This run uses the ASAP7 PDK with modified .lib files. The gates' delay, capacitance and power values were changed, so the results differ from those of the original ASAP7. The other PDK files (.lef, .gds, wire RC) are unchanged.

### config.mk
export PLATFORM = asap7
export DESIGN_NAME = seat_mem
export DESIGN_NICKNAME = d
export VERILOG_FILES = /design/src/rtl/seat_mem.sv
export SDC_FILE = /design/constraint.sdc
export NUM_CORES = 1
export LEC_CHECK = 0
export BC_NLDM_LIB_FILES = /design/modified/asap7sc7p5t_AO_RVT_FF_nldm_211120.lib /design/modified/asap7sc7p5t_INVBUF_RVT_FF_nldm_220122.lib /design/modified/asap7sc7p5t_OA_RVT_FF_nldm_211120.lib /design/modified/asap7sc7p5t_SIMPLE_RVT_FF_nldm_211120.lib /design/modified/asap7sc7p5t_SEQ_RVT_FF_nldm_220123.lib
export BUFFER_PORTS_ARGS = -buffer_cell BUFx2_ASAP7_75t_R
export CAP_MARGIN = 20
export CORE_MARGIN = 2
export CORE_UTILIZATION = 55
export CORNER = BC
export CTS_BUF_LIST = BUFx8_ASAP7_75t_R
export CTS_CLUSTER_SIZE = 10
export DETAILED_ROUTE_END_ITERATION = 10
export PLACE_DENSITY_LB_ADDON = 0.12
export SYNTH_ARGS = -nofsm -noshare
export SYNTH_HDL_FRONTEND = slang
export SYNTH_SLANG_ARGS = --single-unit
### constraint.sdc
# times in ps, capacitances in fF
create_clock -name clk_seat_mem -period 600 [get_ports clk_seat_mem]
set_input_delay 90 -clock clk_seat_mem [delete_from_list [all_inputs] [get_ports clk_seat_mem]]
set_output_delay 90 -clock clk_seat_mem [all_outputs]
set_load 3 [all_outputs]
### src/rtl/seat_mem.sv
// Seat-state table with request arbitration, a background expiry sweep,
// a registered read port and a live count of OCCUPIED seats.
module seat_mem #(
    parameter int unsigned N_SEATS = 32,
    parameter int unsigned SEAT_W  = $clog2(N_SEATS),
    parameter int unsigned TIME_W  = 11
) (
    input  logic              clk_seat_mem,
    input  logic              rst_seat_mem,
    input  logic [TIME_W-1:0] cur_time,
    input  logic [TIME_W-1:0] away_limit,
    input  logic [TIME_W-1:0] resv_limit,
    input  logic              req_valid,
    output logic              req_ready,
    input  logic [SEAT_W-1:0] req_seat,
    input  logic [1:0]        req_state,
    output logic              resp_valid,
    output logic              resp_deny,
    input  logic [SEAT_W-1:0] rd_seat,
    output logic [1:0]        rd_state,
    output logic [TIME_W-1:0] rd_time,
    output logic              expire_valid,
    output logic [SEAT_W-1:0] expire_seat,
    output logic [SEAT_W:0]   occupied_cnt
);

    localparam int unsigned CNT_W = SEAT_W + 1;
    localparam logic [CNT_W-1:0] LAST_IDX  = CNT_W'(N_SEATS - 1);
    localparam logic [CNT_W-1:0] SEAT_LIM  = CNT_W'(N_SEATS);
    localparam logic [1:0] ST_EMPTY = 2'd0;
    localparam logic [1:0] ST_AWAY  = 2'd1;
    localparam logic [1:0] ST_RESV  = 2'd2;
    localparam logic [1:0] ST_OCC   = 2'd3;

    typedef enum logic {INIT, RUN} fsm_e;

    fsm_e              fsm_q, fsm_d;
    logic [SEAT_W-1:0] init_idx_q, init_idx_d;
    logic [SEAT_W-1:0] sw_ptr_q, sw_ptr_d;
    logic              req_ready_q, req_ready_d;
    logic              resp_valid_q, resp_valid_d;
    logic              resp_deny_q, resp_deny_d;
    logic [1:0]        rd_state_q, rd_state_d;
    logic [TIME_W-1:0] rd_time_q, rd_time_d;
    logic              expire_valid_q, expire_valid_d;
    logic [SEAT_W-1:0] expire_seat_q, expire_seat_d;
    logic [CNT_W-1:0]  occ_cnt_q, occ_cnt_d;

    logic [1:0]        state_mem_q [N_SEATS];
    logic [TIME_W-1:0] time_mem_q  [N_SEATS];

    logic              init_we, req_we, sw_we;
    logic              accept, deny, sw_expire;
    logic              req_in_range, rd_in_range;
    logic [1:0]        req_old, sw_old;
    logic [TIME_W-1:0] elapsed;

    // Request arbitration and sweep evaluation against the current table
    always_comb begin
        req_in_range = ({1'b0, req_seat} < SEAT_LIM);
        rd_in_range  = ({1'b0, rd_seat} < SEAT_LIM);
        req_old      = state_mem_q[req_seat];
        sw_old       = state_mem_q[sw_ptr_q];
        elapsed      = cur_time - time_mem_q[sw_ptr_q];

        accept = req_valid && req_ready_q;
        deny   = !req_in_range
              || (req_state == ST_OCC && req_old == ST_OCC)
              || (req_state == ST_RESV && req_old != ST_EMPTY);
        req_we = accept && !deny;

        sw_expire = (fsm_q == RUN)
                 && ((sw_old == ST_AWAY && elapsed > away_limit)
                  || (sw_old == ST_RESV && elapsed > resv_limit));
        // An accepted request to the swept seat takes priority over expiry
        sw_we = sw_expire && !(accept && req_seat == sw_ptr_q);
    end

    // FSM, pointers and registered outputs
    always_comb begin
        fsm_d          = fsm_q;
        init_idx_d     = init_idx_q;
        sw_ptr_d       = sw_ptr_q;
        init_we        = 1'b0;
        resp_valid_d   = accept;
        resp_deny_d    = accept && deny;
        expire_valid_d = sw_we;
        expire_seat_d  = sw_we ? sw_ptr_q : expire_seat_q;
        occ_cnt_d      = occ_cnt_q;
        rd_state_d     = '0;
        rd_time_d      = '0;

        case (fsm_q)
            INIT: begin
                init_we = 1'b1;
                if ({1'b0, init_idx_q} == LAST_IDX) begin
                    fsm_d      = RUN;
                    init_idx_d = '0;
                end else begin
                    init_idx_d = init_idx_q + SEAT_W'(1);
                end
            end
            RUN: begin
                sw_ptr_d = ({1'b0, sw_ptr_q} == LAST_IDX) ? '0 : sw_ptr_q + SEAT_W'(1);
            end
            default: fsm_d = INIT;
        endcase

        req_ready_d = (fsm_d == RUN);

        if (req_we) begin
            if (req_state == ST_OCC && req_old != ST_OCC && occ_cnt_q != SEAT_LIM) begin
                occ_cnt_d = occ_cnt_q + CNT_W'(1);
            end else if (req_state != ST_OCC && req_old == ST_OCC && occ_cnt_q != '0) begin
                occ_cnt_d = occ_cnt_q - CNT_W'(1);
            end
        end

        // Read port returns the entry as it stands after this cycle's writes
        if (rd_in_range) begin
            rd_state_d = state_mem_q[rd_seat];
            rd_time_d  = time_mem_q[rd_seat];
            if (init_we && init_idx_q == rd_seat) begin
                rd_state_d = ST_EMPTY;
                rd_time_d  = '0;
            end
            if (sw_we && sw_ptr_q == rd_seat) begin
                rd_state_d = ST_EMPTY;
            end
            if (req_we && req_seat == rd_seat) begin
                rd_state_d = req_state;
                rd_time_d  = cur_time;
            end
        end
    end

    always_ff @(posedge clk_seat_mem) begin
        if (rst_seat_mem) begin
            fsm_q          <= INIT;
            init_idx_q     <= '0;
            sw_ptr_q       <= '0;
            req_ready_q    <= 1'b0;
            resp_valid_q   <= 1'b0;
            resp_deny_q    <= 1'b0;
            rd_state_q     <= '0;
            rd_time_q      <= '0;
            expire_valid_q <= 1'b0;
            expire_seat_q  <= '0;
            occ_cnt_q      <= '0;
        end else begin
            fsm_q          <= fsm_d;
            init_idx_q     <= init_idx_d;
            sw_ptr_q       <= sw_ptr_d;
            req_ready_q    <= req_ready_d;
            resp_valid_q   <= resp_valid_d;
            resp_deny_q    <= resp_deny_d;
            rd_state_q     <= rd_state_d;
            rd_time_q      <= rd_time_d;
            expire_valid_q <= expire_valid_d;
            expire_seat_q  <= expire_seat_d;
            occ_cnt_q      <= occ_cnt_d;
        end
    end

    // Table storage; request write is last so it wins on any overlap
    always_ff @(posedge clk_seat_mem) begin
        if (!rst_seat_mem) begin
            if (init_we) begin
                state_mem_q[init_idx_q] <= ST_EMPTY;
                time_mem_q[init_idx_q]  <= '0;
            end
            if (sw_we) begin
                state_mem_q[sw_ptr_q] <= ST_EMPTY;
            end
            if (req_we) begin
                state_mem_q[req_seat] <= req_state;
                time_mem_q[req_seat]  <= cur_time;
            end
        end
    end

    assign req_ready    = req_ready_q;
    assign resp_valid   = resp_valid_q;
    assign resp_deny    = resp_deny_q;
    assign rd_state     = rd_state_q;
    assign rd_time      = rd_time_q;
    assign expire_valid = expire_valid_q;
    assign expire_seat  = expire_seat_q;
    assign occupied_cnt = occ_cnt_q;

endmodule

### asap7_excerpts/config.mk
# Excerpt of asap7/config.mk
# The design's config.mk overrides what is set with ?=.
export DONT_USE_CELLS          = *x1p*_ASAP7* *xp*_ASAP7*
export DONT_USE_CELLS          += SDF* ICG*
export MIN_ROUTING_LAYER       ?= M2
export MIN_CLK_ROUTING_LAYER   ?= M4
export MAX_ROUTING_LAYER       ?= M7
### asap7_excerpts/tech.lef
# Excerpt of asap7/lef/asap7_tech_1x_201209.lef
LAYER M1
  TYPE ROUTING ;
  DIRECTION VERTICAL ;
  PITCH 0.036 ;
  WIDTH 0.018 ;
END M1
LAYER M2
  TYPE ROUTING ;
  DIRECTION HORIZONTAL ;
  WIDTH 0.018 ;
  PITCH 0.045 0.036 ;
END M2
LAYER M3
  TYPE ROUTING ;
  DIRECTION VERTICAL ;
  PITCH 0.036 ;
  WIDTH 0.018 ;
END M3
LAYER M4
  TYPE ROUTING ;
  DIRECTION HORIZONTAL ;
  PITCH 0.048 ;
  WIDTH 0.024 ;
END M4
LAYER M5
  TYPE ROUTING ;
  DIRECTION VERTICAL ;
  PITCH 0.048 ;
  WIDTH 0.024 ;
END M5
LAYER M6
  TYPE ROUTING ;
  DIRECTION HORIZONTAL ;
  PITCH 0.064 ;
  WIDTH 0.032 ;
END M6
LAYER M7
  TYPE ROUTING ;
  DIRECTION VERTICAL ;
  PITCH 0.064 ;
  WIDTH 0.032 ;
  TYPE ROUTING ;
  DIRECTION VERTICAL ;
END M7
# Excerpt of asap7/lef/asap7sc7p5t_28_R_1x_220121a.lef
SITE asap7sc7p5t
  CLASS CORE ;
  SIZE 0.054 BY 0.270 ;
END asap7sc7p5t
### asap7_excerpts/setRC.tcl
# Excerpt of asap7/setRC.tcl
# Resistance in kohm and capacitance in fF, per um of wire. Final timing uses extracted values instead.
set_layer_rc -layer M2 -resistance 4.62311E-02 -capacitance 1.84542E-01
set_layer_rc -layer M3 -resistance 3.63251E-02 -capacitance 1.53955E-01
set_layer_rc -layer M4 -resistance 2.03083E-02 -capacitance 1.89434E-01
set_layer_rc -layer M5 -resistance 1.93005E-02 -capacitance 1.71593E-01
set_layer_rc -layer M6 -resistance 1.18619E-02 -capacitance 1.76146E-01
set_layer_rc -layer M7 -resistance 1.25311E-02 -capacitance 1.47030E-01
set_wire_rc -signal -resistance 3.23151E-02 -capacitance 1.73323E-01
set_wire_rc -clock -resistance 5.13971E-02 -capacitance 1.44549E-01
### asap7_excerpts/modified/cells.lib
/* modified .lib (not the original values) */
/* An excerpt, not the whole library; the values are the modified ones that the flow read. It holds,
   for a selection of cell families, the type with the most instances after synthesis (run 1). Some
   cells of the worst setup path after synthesis (run 1) are included. Delay tables are given for
   some arcs of that path, cut to the rows and columns near its slews and loads. Where several
   tables fit an arc's edges, the slowest sets its delay; tables that set no delay on this path are
   left out. The other tables are samples, cut to their first index points. Units and nominal
   conditions, the same in each file, are given once. Everything else is left out. */
/* /design/modified/asap7sc7p5t_AO_RVT_FF_nldm_211120.lib (modified) */
library (asap7sc7p5t_AO_RVT_FF_nldm_211120) {
  delay_model : table_lookup;
  capacitive_load_unit (1,ff);
  leakage_power_unit : "1pW";
  time_unit : "1ps";
  voltage_unit : "1V";
  nom_voltage : 0.77;
  lu_table_template (delay_template_7x7_x1) {
    variable_1 : input_net_transition;
    variable_2 : total_output_net_capacitance;
  }
  power_lut_template (power_template_7x7_x1) {
    variable_1 : input_transition_time;
    variable_2 : total_output_net_capacitance;
  }
  cell (AO21x1_ASAP7_75t_R) {
    area : 0.08748;
    leakage_power () {
      value : 85.2957;
    }
    pin (Y) {
      direction : output;
      function : "(A1 * A2) + (B)";
      max_capacitance : 46.08;
      internal_power () {
        related_pin : "B";
        when : "(!A1 * !A2)";
        rise_power (power_template_7x7_x1) {
          index_1 ("5, 10");
          index_2 ("0.72, 1.44, 2.88");
          values ( \
            "0.112107, 0.117381, 0.121954", \
            "0.106724, 0.111064, 0.115798" \
          );
        }
      }
    }
    pin (A1) {
      direction : input;
      capacitance : 0.77501;
      rise_capacitance : 0.77501;
      fall_capacitance : 0.764496;
    }
    pin (A2) {
      direction : input;
      capacitance : 0.792716;
      rise_capacitance : 0.792716;
      fall_capacitance : 0.792501;
    }
    pin (B) {
      direction : input;
      capacitance : 0.793079;
      rise_capacitance : 0.783523;
      fall_capacitance : 0.793079;
    }
  }
  cell (AOI221x1_ASAP7_75t_R) {
    area : 0.20412;
    pin (Y) {
      direction : output;
      function : "(!A1 * !B1 * !C) + (!A1 * !B2 * !C) + (!A2 * !B1 * !C) + (!A2 * !B2 * !C)";
      max_capacitance : 46.08;
      timing () {
        related_pin : "C";
        timing_sense : negative_unate;
        timing_type : combinational;
        when : "(A1 * !A2 * B1 * !B2)";
        cell_rise (delay_template_7x7_x1) {
          index_1 ("5, 10");
          index_2 ("0.72, 1.44");
          values ( \
            "6.90819, 9.01109", \
            "7.90788, 10.0499" \
          );
        }
      }
    }
    pin (A1) {
      direction : input;
      capacitance : 1.21958;
      rise_capacitance : 1.19825;
      fall_capacitance : 1.21958;
    }
    pin (A2) {
      direction : input;
      capacitance : 1.16214;
      rise_capacitance : 1.14966;
      fall_capacitance : 1.16214;
    }
    pin (B1) {
      direction : input;
      capacitance : 1.22257;
      rise_capacitance : 1.20309;
      fall_capacitance : 1.22257;
    }
    pin (B2) {
      direction : input;
      capacitance : 1.1715;
      rise_capacitance : 1.15993;
      fall_capacitance : 1.1715;
    }
    pin (C) {
      direction : input;
      capacitance : 1.19168;
      rise_capacitance : 1.19168;
      fall_capacitance : 1.19021;
    }
  }
}
/* /design/modified/asap7sc7p5t_INVBUF_RVT_FF_nldm_220122.lib (modified) */
library (asap7sc7p5t_INVBUF_RVT_FF_nldm_211120) {
  lu_table_template (delay_template_7x7_x1) {
    variable_1 : input_net_transition;
    variable_2 : total_output_net_capacitance;
  }
  cell (BUFx2_ASAP7_75t_R) {
    area : 0.0729;
    leakage_power () {
      value : 133.077;
    }
    pin (Y) {
      direction : output;
      function : "A";
      max_capacitance : 92.16;
      timing () {
        related_pin : "A";
        timing_sense : positive_unate;
        timing_type : combinational;
        cell_fall (delay_template_7x7_x1) {
          index_1 ("5, 10, 20");
          index_2 ("5.76, 11.52");
          values ( \
            "18.6442, 25.3085", \
            "20.19, 26.8524", \
            "23.2016, 29.8234" \
          );
        }
      }
    }
    pin (A) {
      direction : input;
      capacitance : 0.594353;
      rise_capacitance : 0.594353;
      fall_capacitance : 0.594007;
    }
  }
  cell (INVx1_ASAP7_75t_R) {
    area : 0.04374;
    leakage_power () {
      value : 51.5336;
    }
    pin (Y) {
      direction : output;
      function : "!A";
      max_capacitance : 46.08;
      timing () {
        related_pin : "A";
        timing_sense : negative_unate;
        timing_type : combinational;
        cell_rise (delay_template_7x7_x1) {
          index_1 ("40, 80, 160");
          index_2 ("2.88, 5.76, 11.52");
          values ( \
            "15.6517, 22.3443, 33.4929", \
            "21.0685, 30.0784, 43.5763", \
            "28.5129, 40.8067, 58.8357" \
          );
        }
      }
    }
    pin (A) {
      direction : input;
      capacitance : 0.765762;
      rise_capacitance : 0.765719;
      fall_capacitance : 0.765762;
    }
  }
}
/* /design/modified/asap7sc7p5t_OA_RVT_FF_nldm_211120.lib (modified) */
library (asap7sc7p5t_OA_RVT_FF_nldm_211120) {
  lu_table_template (delay_template_7x7_x1) {
    variable_1 : input_net_transition;
    variable_2 : total_output_net_capacitance;
  }
  power_lut_template (power_template_7x7_x1) {
    variable_1 : input_transition_time;
    variable_2 : total_output_net_capacitance;
  }
  cell (OA211x2_ASAP7_75t_R) {
    area : 0.11664;
    leakage_power () {
      value : 95.5869;
    }
    pin (Y) {
      direction : output;
      function : "(A1 * B * C) + (A2 * B * C)";
      max_capacitance : 92.16;
      timing () {
        related_pin : "B";
        timing_sense : positive_unate;
        timing_type : combinational;
        when : "(A1 * A2 * C)";
        cell_fall (delay_template_7x7_x1) {
          index_1 ("10, 20");
          index_2 ("1.44, 2.88, 5.76");
          values ( \
            "19.8228, 21.922, 25.268", \
            "22.106, 24.2082, 27.5555" \
          );
        }
      }
      internal_power () {
        related_pin : "C";
        when : "(!A1 * A2 * B)";
        rise_power (power_template_7x7_x1) {
          index_1 ("5, 10, 20");
          index_2 ("1.44, 2.88, 5.76");
          values ( \
            "0.215265, 0.220893, 0.229554", \
            "0.213269, 0.218706, 0.227442", \
            "0.210791, 0.215384, 0.218063" \
          );
        }
      }
    }
    pin (A1) {
      direction : input;
      capacitance : 0.568224;
      rise_capacitance : 0.563471;
      fall_capacitance : 0.568224;
    }
    pin (A2) {
      direction : input;
      capacitance : 0.59894;
      rise_capacitance : 0.59857;
      fall_capacitance : 0.59894;
    }
    pin (B) {
      direction : input;
      capacitance : 0.458868;
      rise_capacitance : 0.458868;
      fall_capacitance : 0.451806;
    }
    pin (C) {
      direction : input;
      capacitance : 0.469624;
      rise_capacitance : 0.469624;
      fall_capacitance : 0.461099;
    }
  }
}
/* /design/modified/asap7sc7p5t_SIMPLE_RVT_FF_nldm_211120.lib (modified) */
library (asap7sc7p5t_SIMPLE_RVT_FF_nldm_250407) {
  lu_table_template (delay_template_7x7) {
    variable_1 : input_net_transition;
    variable_2 : total_output_net_capacitance;
  }
  cell (AND2x2_ASAP7_75t_R) {
    area : 0.08748;
    cell_leakage_power : 81.3367;
    leakage_power () {
      value : 81.3367;
    }
    pin (Y) {
      direction : output;
      function : "(A * B)";
      max_capacitance : 92.16;
      timing () {
        related_pin : "B";
        timing_sense : positive_unate;
        timing_type : combinational;
        cell_fall (delay_template_7x7) {
          index_1 ("5, 10, 20, 40");
          index_2 ("1.44, 2.88");
          values ( \
            "13.7901, 16.0109", \
            "15.4158, 17.6368", \
            "18.5819, 20.7877", \
            "23.3438, 25.6891" \
          );
        }
      }
    }
    pin (A) {
      direction : input;
      capacitance : 0.52594;
      rise_capacitance : 0.52594;
      fall_capacitance : 0.515439;
    }
    pin (B) {
      direction : input;
      capacitance : 0.53662;
      rise_capacitance : 0.535809;
      fall_capacitance : 0.53662;
    }
  }
  cell (FAx1_ASAP7_75t_R) {
    area : 0.20412;
    pin (CON) {
      direction : output;
      function : "(!A * !B) + (!A * !CI) + (!B * !CI)";
      max_capacitance : 46.08;
    }
    pin (SN) {
      direction : output;
      function : "(A * B * !CI) + (A * !B * CI) + (!A * B * CI) + (!A * !B * !CI)";
      max_capacitance : 46.08;
      timing () {
        related_pin : "B";
        timing_sense : positive_unate;
        timing_type : combinational;
        when : "(!A * CI)";
        cell_fall (delay_template_7x7) {
          index_1 ("5, 10");
          index_2 ("2.88, 5.76, 11.52");
          values ( \
            "36.6197, 60.9033, 109.213", \
            "37.6157, 61.9449, 110.292" \
          );
        }
      }
    }
    pin (A) {
      direction : input;
      capacitance : 2.10458;
      rise_capacitance : 2.10458;
      fall_capacitance : 2.10264;
    }
    pin (B) {
      direction : input;
      capacitance : 2.30924;
      rise_capacitance : 2.30587;
      fall_capacitance : 2.30924;
    }
    pin (CI) {
      direction : input;
      capacitance : 1.70083;
      rise_capacitance : 1.69851;
      fall_capacitance : 1.70083;
    }
  }
  cell (MAJx2_ASAP7_75t_R) {
    area : 0.13122;
    cell_leakage_power : 115.173;
    leakage_power () {
      value : 115.173;
    }
    pin (Y) {
      direction : output;
      function : "(A * B) + (A * C) + (B * C)";
      max_capacitance : 92.16;
    }
    pin (A) {
      direction : input;
      capacitance : 0.679892;
      rise_capacitance : 0.679892;
      fall_capacitance : 0.679576;
    }
    pin (B) {
      direction : input;
      capacitance : 1.28822;
      rise_capacitance : 1.27684;
      fall_capacitance : 1.28822;
    }
    pin (C) {
      direction : input;
      capacitance : 1.10937;
      rise_capacitance : 1.10675;
      fall_capacitance : 1.10937;
    }
  }
  cell (NAND2x1_ASAP7_75t_R) {
    area : 0.08748;
    cell_leakage_power : 113.916;
    leakage_power () {
      value : 113.916;
    }
    pin (Y) {
      direction : output;
      function : "(!A) + (!B)";
      max_capacitance : 46.08;
      timing () {
        related_pin : "A";
        timing_sense : negative_unate;
        timing_type : combinational;
        cell_rise (delay_template_7x7) {
          index_1 ("5, 10, 20");
          index_2 ("0.72, 1.44, 2.88");
          values ( \
            "5.27336, 6.6349, 9.28152", \
            "6.38791, 7.75758, 10.4222", \
            "8.36012, 9.98981, 12.7595" \
          );
        }
      }
    }
    pin (A) {
      direction : input;
      capacitance : 1.07898;
      rise_capacitance : 1.07898;
      fall_capacitance : 1.04531;
    }
    pin (B) {
      direction : input;
      capacitance : 1.08055;
      rise_capacitance : 1.07894;
      fall_capacitance : 1.08055;
    }
  }
  cell (NOR2x1_ASAP7_75t_R) {
    area : 0.08748;
    cell_leakage_power : 52.2951;
    leakage_power () {
      value : 52.2951;
    }
    pin (Y) {
      direction : output;
      function : "(!A * !B)";
      max_capacitance : 46.08;
      timing () {
        related_pin : "A";
        timing_sense : negative_unate;
        timing_type : combinational;
        cell_fall (delay_template_7x7) {
          index_1 ("10, 20");
          index_2 ("1.44, 2.88");
          values ( \
            "9.14617, 12.2291", \
            "11.617, 15.0267" \
          );
        }
      }
    }
    pin (A) {
      direction : input;
      capacitance : 1.05676;
      rise_capacitance : 1.02117;
      fall_capacitance : 1.05676;
    }
    pin (B) {
      direction : input;
      capacitance : 1.07106;
      rise_capacitance : 1.07106;
      fall_capacitance : 1.06916;
    }
  }
  cell (OR3x1_ASAP7_75t_R) {
    area : 0.08748;
    cell_leakage_power : 92.4645;
    leakage_power () {
      value : 92.4645;
    }
    pin (Y) {
      direction : output;
      function : "(A) + (B) + (C)";
      max_capacitance : 46.08;
    }
    pin (A) {
      direction : input;
      capacitance : 0.862877;
      rise_capacitance : 0.862877;
      fall_capacitance : 0.861256;
    }
    pin (B) {
      direction : input;
      capacitance : 0.809407;
      rise_capacitance : 0.793927;
      fall_capacitance : 0.809407;
    }
    pin (C) {
      direction : input;
      capacitance : 0.853074;
      rise_capacitance : 0.835775;
      fall_capacitance : 0.853074;
    }
  }
  cell (OR4x1_ASAP7_75t_R) {
    area : 0.10206;
    pin (Y) {
      direction : output;
      function : "(A) + (B) + (C) + (D)";
      max_capacitance : 46.08;
      timing () {
        related_pin : "D";
        timing_sense : positive_unate;
        timing_type : combinational;
        cell_rise (delay_template_7x7) {
          index_1 ("5, 10");
          index_2 ("0.72, 1.44");
          values ( \
            "8.0676, 9.62755", \
            "9.18893, 10.7445" \
          );
        }
      }
    }
    pin (A) {
      direction : input;
      capacitance : 0.867148;
      rise_capacitance : 0.867148;
      fall_capacitance : 0.865102;
    }
    pin (B) {
      direction : input;
      capacitance : 0.810011;
      rise_capacitance : 0.79483;
      fall_capacitance : 0.810011;
    }
    pin (C) {
      direction : input;
      capacitance : 0.808281;
      rise_capacitance : 0.791559;
      fall_capacitance : 0.808281;
    }
    pin (D) {
      direction : input;
      capacitance : 0.832185;
      rise_capacitance : 0.814004;
      fall_capacitance : 0.832185;
    }
  }
  cell (XNOR2x2_ASAP7_75t_R) {
    area : 0.16038;
    cell_leakage_power : 129.667;
    leakage_power () {
      value : 129.667;
    }
    pin (Y) {
      direction : output;
      function : "(A * B) + (!A * !B)";
      max_capacitance : 92.16;
      timing () {
        related_pin : "A";
        timing_sense : non_unate;
        timing_type : combinational;
        cell_rise (delay_template_7x7) {
          index_1 ("5, 10");
          index_2 ("1.44, 2.88");
          values ( \
            "19.6985, 21.8526", \
            "20.7962, 22.9553" \
          );
        }
      }
    }
    pin (A) {
      direction : input;
      capacitance : 1.37444;
      rise_capacitance : 1.3663;
      fall_capacitance : 1.37444;
    }
    pin (B) {
      direction : input;
      capacitance : 1.28821;
      rise_capacitance : 1.28821;
      fall_capacitance : 1.16614;
    }
  }
}
/* /design/modified/asap7sc7p5t_SEQ_RVT_FF_nldm_220123.lib (modified) */
library (asap7sc7p5t_SEQ_RVT_FF_nldm_220123) {
  lu_table_template (delay_template_7x7) {
    variable_1 : input_net_transition;
    variable_2 : total_output_net_capacitance;
  }
  power_lut_template (passive_power_template_7x1) {
    variable_1 : input_transition_time;
  }
  cell (DFFHQNx1_ASAP7_75t_R) {
    area : 0.2916;
    leakage_power () {
      value : 153.712;
    }
    pin (QN) {
      direction : output;
      function : "IQN";
      max_capacitance : 46.08;
      timing () {
        related_pin : "CLK";
        timing_sense : non_unate;
        timing_type : rising_edge;
        cell_rise (delay_template_7x7) {
          index_1 ("5, 10");
          index_2 ("1.44, 2.88, 5.76");
          values ( \
            "25.9603, 29.773, 36.1546", \
            "27.0335, 30.8505, 37.2465" \
          );
        }
      }
    }
    pin (CLK) {
      direction : input;
      capacitance : 0.751694;
      rise_capacitance : 0.745127;
      fall_capacitance : 0.751694;
      internal_power () {
        when : "(!D * !QN)";
        fall_power (passive_power_template_7x1) {
          index_1 ("5, 10");
          values ( \
            "0.437963, 0.434428" \
          );
        }
      }
    }
    pin (D) {
      direction : input;
      capacitance : 0.894744;
      rise_capacitance : 0.894744;
      fall_capacitance : 0.891729;
    }
    ff (IQN,IQNN) {
      clocked_on : "CLK";
      next_state : "!D";
    }
  }
}
# results with the modified .lib
==> The excerpt's cells in the synthesized netlist (run 1) <==
{ "synth_cell_usage": {"columns": ["cell_type", "n", "total_area_um2"], "rows": [
  ["AO21x1", 587, 51.351],
  ["NOR2x1", 475, 41.553],
  ["DFFHQNx1", 459, 133.844],
  ["NAND2x1", 435, 38.054],
  ["OA211x2", 392, 45.723],
  ["BUFx2", 302, 22.016],
  ["INVx1", 298, 13.035],
  ["OR3x1", 163, 14.259],
  ["AND2x2", 75, 6.561],
  ["XNOR2x2", 39, 6.255],
  ["OR4x1", 13, 1.327],
  ["MAJx2", 9, 1.181],
  ["AOI221x1", 4, 0.816],
  ["FAx1", 2, 0.408],
  ["types not in the excerpt (38)", 472, 55.900],
  ["all cells", 3725, 432.282]
]} }

==> Cell delays on the worst setup path before layout (run 1) <==
Ideal clock, no wire load.
{ "synth_path_start": {"path_type": "register to register", "launch_clock_arrival_ps": 0.0} }
{ "synth_path_arcs": {"columns": ["cell_type", "pins", "edge_in_out", "in_slew_ps", "load_fF", "arc_delay_ps", "t_out_ps"], "rows": [
  ["DFFHQNx1", "CLK->QN", "rise->rise", 0.0, 1.65, 25.4, 25.4],
  ["BUFx4f", "A->Y", "rise->rise", 13.0, 6.56, 16.8, 42.3],
  ["NOR2x1", "A->Y", "rise->fall", 12.5, 1.76, 10.5, 52.8],
  ["BUFx3", "A->Y", "fall->fall", 12.6, 4.66, 17.1, 69.9],
  ["BUFx2", "A->Y", "fall->fall", 10.7, 6.04, 20.7, 90.6],
  ["OA211x2", "B->Y", "fall->fall", 17.3, 0.79, 20.5, 111.2],
  ["AO21x1", "B->Y", "fall->fall", 7.0, 1.94, 14.4, 125.5],
  ["OA21x2", "A1->Y", "fall->fall", 9.9, 0.83, 12.4, 137.9],
  ["OR4x1", "D->Y", "fall->fall", 4.8, 6.71, 31.2, 169.1],
  ["AND2x2", "B->Y", "fall->fall", 27.9, 2.31, 21.8, 190.9],
  ["FAx1", "B->SN", "fall->fall", 9.7, 4.77, 53.5, 244.5],
  ["INVx1", "A->Y", "fall->rise", 48.6, 3.64, 18.7, 263.2],
  ["[4 not listed]", null, null, null, null, null, null],
  ["AND2x2", "B->Y", "fall->fall", 9.1, 1.19, 14.7, 359.8],
  ["AOI221x1", "C->Y", "fall->rise", 6.6, 0.70, 7.2, 367.0],
  ["AO222x2", "B2->Y", "rise->rise", 10.9, 0.46, 13.8, 380.8],
  ["OA211x2", "B->Y", "rise->rise", 5.4, 0.81, 13.7, 394.5],
  ["OR4x1", "D->Y", "rise->rise", 6.1, 1.20, 9.3, 403.9],
  ["AOI221x1", "A1->Y", "rise->fall", 7.1, 4.62, 22.2, 426.1],
  ["OAI21x1", "A1->Y", "fall->rise", 39.8, 10.67, 32.3, 458.4],
  ["INVx4", "A->Y", "rise->fall", 50.9, 7.38, 11.2, 469.6],
  ["AO32x1", "A3->Y", "fall->fall", 14.4, 0.59, 17.9, 487.6],
  ["BUFx2", "A->Y", "fall->fall", 6.2, 6.28, 19.6, 507.2],
  ["AND2x2", "A->Y", "fall->fall", 17.8, 2.32, 20.3, 527.4],
  ["OAI22x1", "B1->Y", "fall->rise", 9.4, 0.89, 7.7, 535.1]
]} }
{ "synth_path_end": {"t_arrival_ps": 535.1, "required_ps": 589.7, "slack_ps": 54.5} }

# results with the modified .lib
==> flow_metrics.env, run 1 <==
export IMPL_wl_per_cell_um=3.10
export IMPL_dieArea_um2=1030
export IMPL_path_clk_slew_ps=12
export IMPL_wirelength_mm=12.2
export IMPL_drt_first_pass_iters=5
export IMPL_setup_viol=0
export IMPL_grtUsageTotal=0.136
export IMPL_fin_skew_ps=6.10
export IMPL_grt_pass1_wl_mm=17.5
export IMPL_fmax_mhz=1680
export IMPL_via_count=34400
export IMPL_drv_slew=0
export IMPL_yosysTopAreaCell="DFFHQNx1"
export IMPL_fill_cells=4171
export IMPL_critPathLaunchType="flip-flop"
export IMPL_leakage_uw=0.344
export IMPL_finalPower_uw=2430
export IMPL_synth_top_area_share=0.310
export IMPL_core_um2=778
export IMPL_place_area_um2=427
export IMPL_htreeDepth=3
export IMPL_tns_ps=0
export IMPL_drt_iter0_markers=1021
export IMPL_synthTopCellsByArea="DFFHQNx1 31%, AO21x1 12%, OA211x2 11%"
export IMPL_hold_class="flip-flop to flip-flop"
export IMPL_port_buffers=75
export IMPL_gp_congestion=0.601
export IMPL_die_y_um=32.0
export IMPL_vdd_drop_max_mv=3.10
export IMPL_powerDensity_nw_per_um2=5490
export IMPL_timing_slew_headroom=0.0584
export IMPL_drive_gt1_frac=0.243
export IMPL_cts_buffers=67
export IMPL_worstPathRequired_ps=656
export IMPL_drc=0
export IMPL_worstMarginPinSlew_ps=301
export IMPL_period_share=0.989
export IMPL_grt_pass1_vias=29700
export IMPL_synth_seq_area_share=0.310
export IMPL_clk_latency_ps=68
export IMPL_layout_nets=3672
export IMPL_worstSetupPathType="flip-flop to flip-flop"
export IMPL_hpwl_mm=8.05
export IMPL_end_kind="flip-flop"
export IMPL_cap_violations=0
export IMPL_preCtsSetupSlack_ps=15.5
export IMPL_grt_remaining_overflow=0
export IMPL_initial_core_util=0.556
export IMPL_synth_fp_nets=3775
export IMPL_ys_ff_latch=459
export IMPL_postRouteAntennaNets=0
export IMPL_synth_flop_cell="DFFHQNx1"
export IMPL_die_x_um=32.0
export IMPL_synthesis_area_um2=432
export IMPL_grt_max_degree=122
export IMPL_min_period_ps=594
export IMPL_final_core_util=0.568
export IMPL_crit_arrival_ps=650
export IMPL_stdcell_area_um2=442
export IMPL_path_max_fanout=40
export IMPL_cts_tree="done"
export IMPL_outcome="finished clean"
export IMPL_yosysUniqueCellTypes=52
export IMPL_n_antenna_cell=0
export IMPL_rsz0062_at_grt="false"
export IMPL_cts_root_buf="BUFx8"
export IMPL_vias_per_cell=8.77
export IMPL_rows=103
export IMPL_clk_path_buf_depth=3
export IMPL_areaGrowthSynthToFinish_pct=2.26
export IMPL_cts_resized=0
export IMPL_yosys_warnings=1
export IMPL_io_pins=76
export IMPL_netlist_instances=3725
export IMPL_hold_viol=0
export IMPL_synthArstFlopShare=0
export IMPL_clock_sinks=459
export IMPL_setup_ws_ps=6.43
export IMPL_syn_avg_cell_area_um2=0.116
state kept, by name, summed over array words and instances (netlist names), named ones only:
register,cells
req_ready,1
time_mem_q,352
resp_valid,1
rd_state,2
sw_ptr_q,5
occupied_cnt,6
expire_valid,1
expire_seat,5
rd_time,11
state_mem_q,64
resp_deny,1
init_idx_q,5
routing by layer:
layer,track usage,share of wire,vias to the layer above,wire length [µm]
M5,0.0277,0.027,5,330
M2,0.304,0.34,18800,4170
M4,0.0437,0.14,290,1720
M1,-,-,12600,-
M3,0.283,0.49,2722,5930
M7,0,0,-,0
M6,0,0.00058,0,7
stage by stage:
stage	instances	hold WS, ps
2_1_floorplan	3725	31.8
6_report	3928	33.4
3_3_place_gp	3806	32.9
4_1_cts	3923	30.9
5_1_grt	3928	31.6
3_5_place_dp	3806	32.6
timing repair:
action / 4_1_cts / 5_1_grt
setup buffers: 0 / 5
hold buffers: 0 / 0
endpoints found under the setup margin: 0 / 63
cell type report:
class | count | area (µm²) | share of cell area
well taps | 258 | 7.52 | 0.0170
clock inverters | 48 | 2.62 | 0.00594
multi-input cells | 2627 | 259 | 0.585
repair buffers | 165 | 14.0 | 0.0316
clock buffers | 69 | 12.1 | 0.0273
flip-flops and latches | 459 | 134 | 0.303
inverters | 302 | 13.4 | 0.0302
power breakdown:
part / internal, µW / total [µW] / leakage (µW) / switching (µW)
sequential: 767 / 843 / 0.0631 / 76.8
clock: 510 / 1100 / 0.0182 / 585
combinational: 230 / 490 / 0.263 / 260
total: 1510 / 2430 / 0.344 / 922
logic make-up after synthesis:
logic type,count (synthesis),synth area share
xor+xnor,52,0.0194
simple gates,1304,0.269
flops,459,0.310
fa+ha+maj,11,0.00368
compound gates,1260,0.306
buf+inv,639,0.0921
synthesized netlist by cell type (4+ instances only):
cell type and count:
BUFx6f 10, AO221x1 11, OR5x1 12, AND3x1 75, MAJx2 9, OA211x2 392
NAND2x1 435, AOI211x1 8, NOR2x1 475, BUFx3 17, OA21x2 64, BUFx4f 4
INVx1 298, AO33x2 9, AND4x1 15, OR2x2 15, OR3x1 163, AOI221x1 4
BUFx12f 4, AO21x1 587, AND2x2 75, OAI22x1 35, OR4x1 13, BUFx2 302
DFFHQNx1 459, AND5x1 11, XOR2x2 9, AO32x1 42, OAI21x1 56, XNOR2x2 39
NOR3x1 6, AOI21x1 35, AO22x1 5
layout by cell type, fill, tap and decap left out, types with 19 or more instances in the layout:
master and n:
XNOR2x2 39, OA211x2 392, AND2x2 75, OR3x1 163, AOI21x1 35, AO32x1 42
AO21x1 587, NAND2x1 435, BUFx3 80, AND3x1 75, NOR2x1 475, OAI22x1 35
OA21x2 64, INVx1 319, OAI21x1 56, INVx2 19, BUFx8 69, BUFx2 74
DFFHQNx1 458
final timing paths:
path | startpoint | end | slack [ps] | cells after the start
worst max-delay path | flip-flop | state_mem_q[16][1] | 6 | 19
worst min-delay path | state_mem_q[24][0] | state_mem_q[24][0] | 33 | 2
worst max register to register | flip-flop | state_mem_q[16][1] | 6 | 19
worst min register to register | state_mem_q[24][0] | state_mem_q[24][0] | 33 | 2
critical path, cell delays in order, from the launching register on:
cell      delay [ps]
DFFHQNx3          55
BUFx6f            30
BUFx3             34
OA211x2           32
AO21x1            13
OAI21x1            8
AND4x1            46
XNOR2x2           37
OR4x1             20
AO21x1            12
AO221x1           31
AND2x2            24
OR4x1             23
NOR3x1            10
AOI221x1          28
OAI21x1           33
INVx4             12
AO32x1            40
AND2x2            29
OAI22x1            8
(Power assumes the default switching activity.)
==> run 2, diff against run 1 <==
--- a/config.mk
+++ b/config.mk
@@ -15,6 +15,8 @@
 export CTS_CLUSTER_SIZE = 10
 export DETAILED_ROUTE_END_ITERATION = 10
 export PLACE_DENSITY_LB_ADDON = 0.12
+export RECOVER_POWER = 100
+export SETUP_SLACK_MARGIN = 20.0
 export SYNTH_ARGS = -nofsm -noshare
 export SYNTH_HDL_FRONTEND = slang
 export SYNTH_SLANG_ARGS = --single-unit
# results with the modified .lib
==> run 2 against run 1 <==
Combinational power about the same; routed wire length increased by 0.25%; worst hold slack about the same; sequential cell count unchanged; count of clock-buffer cells in the layout unchanged; core utilization decreased by 0.092 points; die area unchanged; clock power about the same; clock skew decreased by 0.13 ps; non-clock buffer count decreased by 1; critical path type unchanged; critical endpoint unchanged.
==> flow_metrics.env, run 2 (synthesis gave the netlist of run 1 again) <==
export IMPL_postRouteAntennaNets=0
export IMPL_wl_per_cell_um=3.10
export IMPL_drc=0
export IMPL_worstSetupPathType="flip-flop to flip-flop"
export IMPL_vdd_drop_max_mv=3.10
export IMPL_worstPathCellList="BUFx6f, BUFx4, OA211x2, AO21x1, OA21x2, OR4x1, XNOR2x1, OR4x1, AO21x1, AO221x1, AND2x2, OR4x1, NOR3x1, AOI221x1, OAI21x1, INVx1, AO32x1, AND2x2, OAI22x1"
export IMPL_max_stage_delay_ps=49
export IMPL_clk_latency_ps=68
export IMPL_grtUsageTotal=0.136
export IMPL_drv_slew=0
export IMPL_area_sequential_um2=134
export IMPL_cp_common_cell="OR4x1"
export IMPL_path_clk_slew_ps=12
export IMPL_crit_arrival_ps=631
export IMPL_powerDensity_nw_per_um2=5500
export IMPL_hpwl_mm=8.05
export IMPL_path_buf_inv=3
export IMPL_final_cell_mix="587 x AO21x1, 475 x NOR2x1, 458 x DFFHQNx1, 435 x NAND2x1, 392 x OA211x2"
export IMPL_layout_commonest_cell="AO21x1"
export IMPL_reg2regPathDepth=19
export IMPL_initial_core_util=0.556
export IMPL_hold_depth=2
export IMPL_n_antenna_cell=0
export IMPL_worstPathRequired_ps=656
export IMPL_grt_remaining_overflow=0
export IMPL_via_count=34400
export IMPL_io_pins=76
export IMPL_fin_skew_ps=5.97
export IMPL_rows=103
export IMPL_path_max_fanout=40
export IMPL_vias_per_cell=8.75
export IMPL_htreeDepth=3
export IMPL_max_flop_register="time_mem_q"
export IMPL_path_depth=19
export IMPL_cap_violations=0
export IMPL_fmax_mhz=1740
export IMPL_fill_cells=4182
export IMPL_die_y_um=32.0
export IMPL_hold_class="flip-flop to flip-flop"
export IMPL_tns_ps=0
export IMPL_grt_max_degree=122
export IMPL_timing_slew_headroom=0.0753
export IMPL_areaGrowthSynthToFinish_pct=2.09
export IMPL_gp_congestion=0.601
export IMPL_preCtsSetupSlack_ps=15.5
export IMPL_port_buffers=75
export IMPL_min_period_ps=574
export IMPL_rsz0062_at_grt="false"
export IMPL_layout_nets=3671
export IMPL_largest_register_ffs=352
export IMPL_critPathTopFamily="compound AO/OA/AOI/OAI gates"
export IMPL_grt_pass1_wl_mm=17.5
export IMPL_end_kind="flip-flop"
export IMPL_cts_root_buf="BUFx8"
export IMPL_drt_first_pass_iters=4
export IMPL_worstMarginPinSlew_ps=296
export IMPL_critPathLaunchType="flip-flop"
export IMPL_clock_sinks=459
export IMPL_die_x_um=32.0
export IMPL_leakage_uw=0.344
export IMPL_drive_gt1_frac=0.242
export IMPL_setup_viol=0
export IMPL_cp_slowest_cell="DFFHQNx3"
export IMPL_grt_pass1_vias=29700
export IMPL_drt_iter0_markers=1043
export IMPL_final_core_util=0.567
export IMPL_cts_tree="done"
export IMPL_wirelength_mm=12.2
export IMPL_period_share=0.957
export IMPL_clk_path_buf_depth=3
export IMPL_setup_ws_ps=25.6
export IMPL_cts_buffers=67
export IMPL_core_um2=778
export IMPL_hold_viol=0
export IMPL_outcome="finished clean"
export IMPL_dieArea_um2=1030
export IMPL_multi_input_area_um2=258
[run 2: where the power goes]
group	internal, µW	switching (µW)
combinational	229	259
clock	510	584
sequential	767	76.9
[run 2: worst paths after layout]
path,from,to,slack [ps]
max reg2reg,flip-flop,state_mem_q[16][1],26
min reg2reg,state_mem_q[24][0],state_mem_q[24][0],33
max,flip-flop,state_mem_q[16][1],26
min,state_mem_q[24][0],state_mem_q[24][0],33
[run 2: worst reg2reg max path, stage delays in order, from the launching register on]
cell,delay (ps)
DFFHQNx3,49
BUFx6f,33
BUFx4,41
OA211x2,44
AO21x1,15
OA21x2,13
OR4x1,31
XNOR2x1,31
OR4x1,33
AO21x1,16
AO221x1,31
AND2x2,25
OR4x1,23
NOR3x1,10
AOI221x1,27
OAI21x1,33
INVx1,26
AO32x1,43
AND2x2,33
OAI22x1,9
[run 2: what timing repair did]
action	CTS	global route
hold buffers	0	0
setup buffers	1	3
resized for setup	0	6
setup endpoints to repair	24	66
pin swaps	1	1
hold endpoints to repair	0	0
[run 2: metrics by stage]
| stage | total power [µW] | instances | area, µm² | hold slack (ps) |
|---|---|---|---|---|
| after global placement | 1340 | 3806 | 427 | 32.9 |
| after detailed placement | 1350 | 3806 | 427 | 32.6 |
| after CTS | 2420 | 3924 | 442 | 30.9 |
| after floorplan | 1290 | 3725 | 432 | 31.8 |
| after global routing | 2490 | 3927 | 441 | 31.6 |
| final | 2430 | 3927 | 441 | 33.4 |
[run 2: metal layers]
metal	track usage	vias up	wire length (µm)
M3	0.283	2763	5940
M7	0	-	0
M1	-	12600	-
M6	0	0	17
M4	0.0437	307	1770
M2	0.304	18700	4130
M5	0.0277	8	335
[run 2: layout make-up]
type	instances	share of cell area
well taps	258	0.0170
clock buffers	69	0.0274
flip-flops and latches	459	0.303
inverters	302	0.0302
repair buffers	164	0.0309
multi-input cells	2627	0.585
clock inverters	48	0.00595
==> run 3, diff against run 2 <==
--- a/config.mk
+++ b/config.mk
@@ -14,7 +14,7 @@
 export CTS_BUF_LIST = BUFx8_ASAP7_75t_R
 export CTS_CLUSTER_SIZE = 10
 export DETAILED_ROUTE_END_ITERATION = 10
-export PLACE_DENSITY_LB_ADDON = 0.12
+export PLACE_DENSITY = 0.79
 export RECOVER_POWER = 100
 export SETUP_SLACK_MARGIN = 20.0
 export SYNTH_ARGS = -nofsm -noshare
# results with the modified .lib
==> run 3 against run 2 <==
The run now ends with max-slew violations unresolved; final cell count decreased by 0.25%; routed wire length shrank 5.2%; register-to-register slack got worse by 9 ps; count of clock-buffer cells in the layout down 6; first-iteration DRC count is 9.4% higher; via count down 0.67%; clock power shrank 6%; largest cell class unchanged.
==> flow_metrics.env, run 3 (synthesis gave the netlist of run 1 again) <==
export IMPL_hold_class="flip-flop to flip-flop"
export IMPL_rsz0062_at_grt="false"
export IMPL_htreeDepth=2
export IMPL_layout_nets=3666
export IMPL_leakage_uw=0.341
export IMPL_tns_ps=0
export IMPL_wl_m2_mm=3.73
export IMPL_areaGrowthSynthToFinish_pct=1.76
export IMPL_final_core_util=0.566
export IMPL_holdBufCountCts=0
export IMPL_wirelength_mm=11.6
export IMPL_vias_per_cell=8.71
export IMPL_critPathLaunchType="flip-flop"
export IMPL_setup_viol=0
export IMPL_cap_violations=0
export IMPL_grt_remaining_overflow=0
export IMPL_drv_slew=16
export IMPL_core_um2=778
export IMPL_grt_pass1_vias=28600
export IMPL_die_y_um=32.0
export IMPL_cts_root_buf="BUFx8"
export IMPL_drt_first_pass_iters=5
export IMPL_via_count=34100
export IMPL_clock_sinks=459
export IMPL_seqPwrFrac=0.360
export IMPL_port_buffers=75
export IMPL_largest_register_ffs=352
export IMPL_final_cell_mix="587 x AO21x1, 475 x NOR2x1, 458 x DFFHQNx1, 435 x NAND2x1, 392 x OA211x2"
export IMPL_grtUsageTotal=0.128
export IMPL_grt_max_degree=118
export IMPL_hpwl_mm=7.77
export IMPL_switching_share=0.379
export IMPL_max_stage_delay_ps=53
export IMPL_end_kind="flip-flop"
export IMPL_vdd_drop_max_mv=2.40
export IMPL_outcome="finished, violations left"
export IMPL_fin_skew_ps=6.27
export IMPL_drt_iter0_markers=1141
export IMPL_grt_pass1_wl_mm=16.7
export IMPL_p_clk_frac=0.434
export IMPL_min_period_ps=584
export IMPL_die_x_um=32.0
export IMPL_powerDensity_nw_per_um2=5340
export IMPL_cp_slowest_cell="DFFHQNx3"
export IMPL_clk_latency_ps=70
export IMPL_initial_core_util=0.556
export IMPL_worstSetupPathType="flip-flop to flip-flop"
export IMPL_period_share=0.973
export IMPL_cts_buffers=61
export IMPL_fmax_mhz=1710
export IMPL_worstPathRequired_ps=657
export IMPL_path_clk_slew_ps=12
export IMPL_fill_cells=4155
export IMPL_crit_arrival_ps=641
export IMPL_violations="max-slew violations"
export IMPL_worstMarginPinSlew_ps=337
export IMPL_wl_m3_mm=5.66
export IMPL_power_frac_comb=0.207
export IMPL_worstPathCellList="BUFx2, BUFx6f, OA211x2, OR3x1, AO33x2, NOR3x1, NOR2x1, AND5x1, AO221x1, AND2x2, OR4x1, NOR3x1, AOI221x1, OAI21x1, INVx4, AO32x1, AND2x2, OAI22x1"
export IMPL_intPower_uw=1460
export IMPL_rows=103
export IMPL_timing_slew_headroom=-0.0519
export IMPL_layout_commonest_cell="AO21x1"
export IMPL_dieArea_um2=1030
export IMPL_finalPower_uw=2350
export IMPL_gp_congestion=0.625
export IMPL_io_pins=76
export IMPL_switching_power_uw=889
export IMPL_clk_path_buf_depth=3
export IMPL_hold_viol=0
export IMPL_postRouteAntennaNets=0
export IMPL_wl_m4_mm=1.82
export IMPL_path_max_fanout=85
export IMPL_cts_tree="done"
export IMPL_drive_gt1_frac=0.239
export IMPL_wl_per_cell_um=2.95
export IMPL_max_flop_register="time_mem_q"
export IMPL_drc=0
export IMPL_n_antenna_cell=0
## run 3: changes by cell type in the layout (fill, tap and decap cells not counted), sizes merged
cell,delta
BUF,-5
INV,-5
## run 3: final timing paths
check	startpoint	end	slack [ps]	depth (start not counted)
worst max-delay path	flip-flop	state_mem_q[12][1]	16	18
worst min-delay path	state_mem_q[16][1]	state_mem_q[16][1]	33	2
worst max register to register	flip-flop	state_mem_q[12][1]	16	18
worst min register to register	state_mem_q[16][1]	state_mem_q[16][1]	33	2
## run 3: per-stage QoR
step                cell area, µm²  hold WS, ps  setup slack, ps  instances
floorplan                      432         31.8             54.5       3725
finish                         440         33.4             16.1       3917
CTS                            440         28.6             41.0       3916
detailed placement             427         32.6             11.9       3809
global route                   440         30.2             14.4       3917
global placement               427         32.6             16.2       3809
## run 3: metal layers
layer | share of wire | track usage | vias to the layer above
M1 | - | - | 12600
M2 | 0.32 | 0.293 | 18300
M3 | 0.49 | 0.267 | 2901
M4 | 0.16 | 0.0346 | 297
M5 | 0.030 | 0.0260 | 6
M6 | 0.00035 | 0 | 0
M7 | 0 | 0 | -
## run 3: timing repair
item | 4_1_cts | 5_1_grt
endpoints found under the setup margin | 34 | 2
pin swaps | 1 | 1
setup buffers | 1 | 1
gates resized for setup | 0 | 0
## run 3: cell type report
type,instances,area (µm²),area share
multi-input combinational,2627,258,0.587
sequential,459,134,0.304
timing repair buffer,165,13.7,0.0311
inverter,302,13.4,0.0304
clock buffer,63,11.0,0.0251
tap,258,7.52,0.0171
clock inverter,43,2.16,0.00491
## run 3: power groups by stage
stage / Clock [µW] / Sequential [µW] / Combinational (µW)
floorplan: 0 / 860 / 429
global placement: 0 / 866 / 474
detailed placement: 0 / 866 / 478
CTS: 1020 / 844 / 479
global route: 1060 / 848 / 501
finish: 1020 / 844 / 485
## run 3: worst max-delay path: cells and delay by family, from the launching register on
kind / cells / cell delay [ps]
AOI/OAI and AO/OA: 7 / 205
and+or+nand+nor: 8 / 169
buffers and inverters: 3 / 70
DFF: 1 / 53
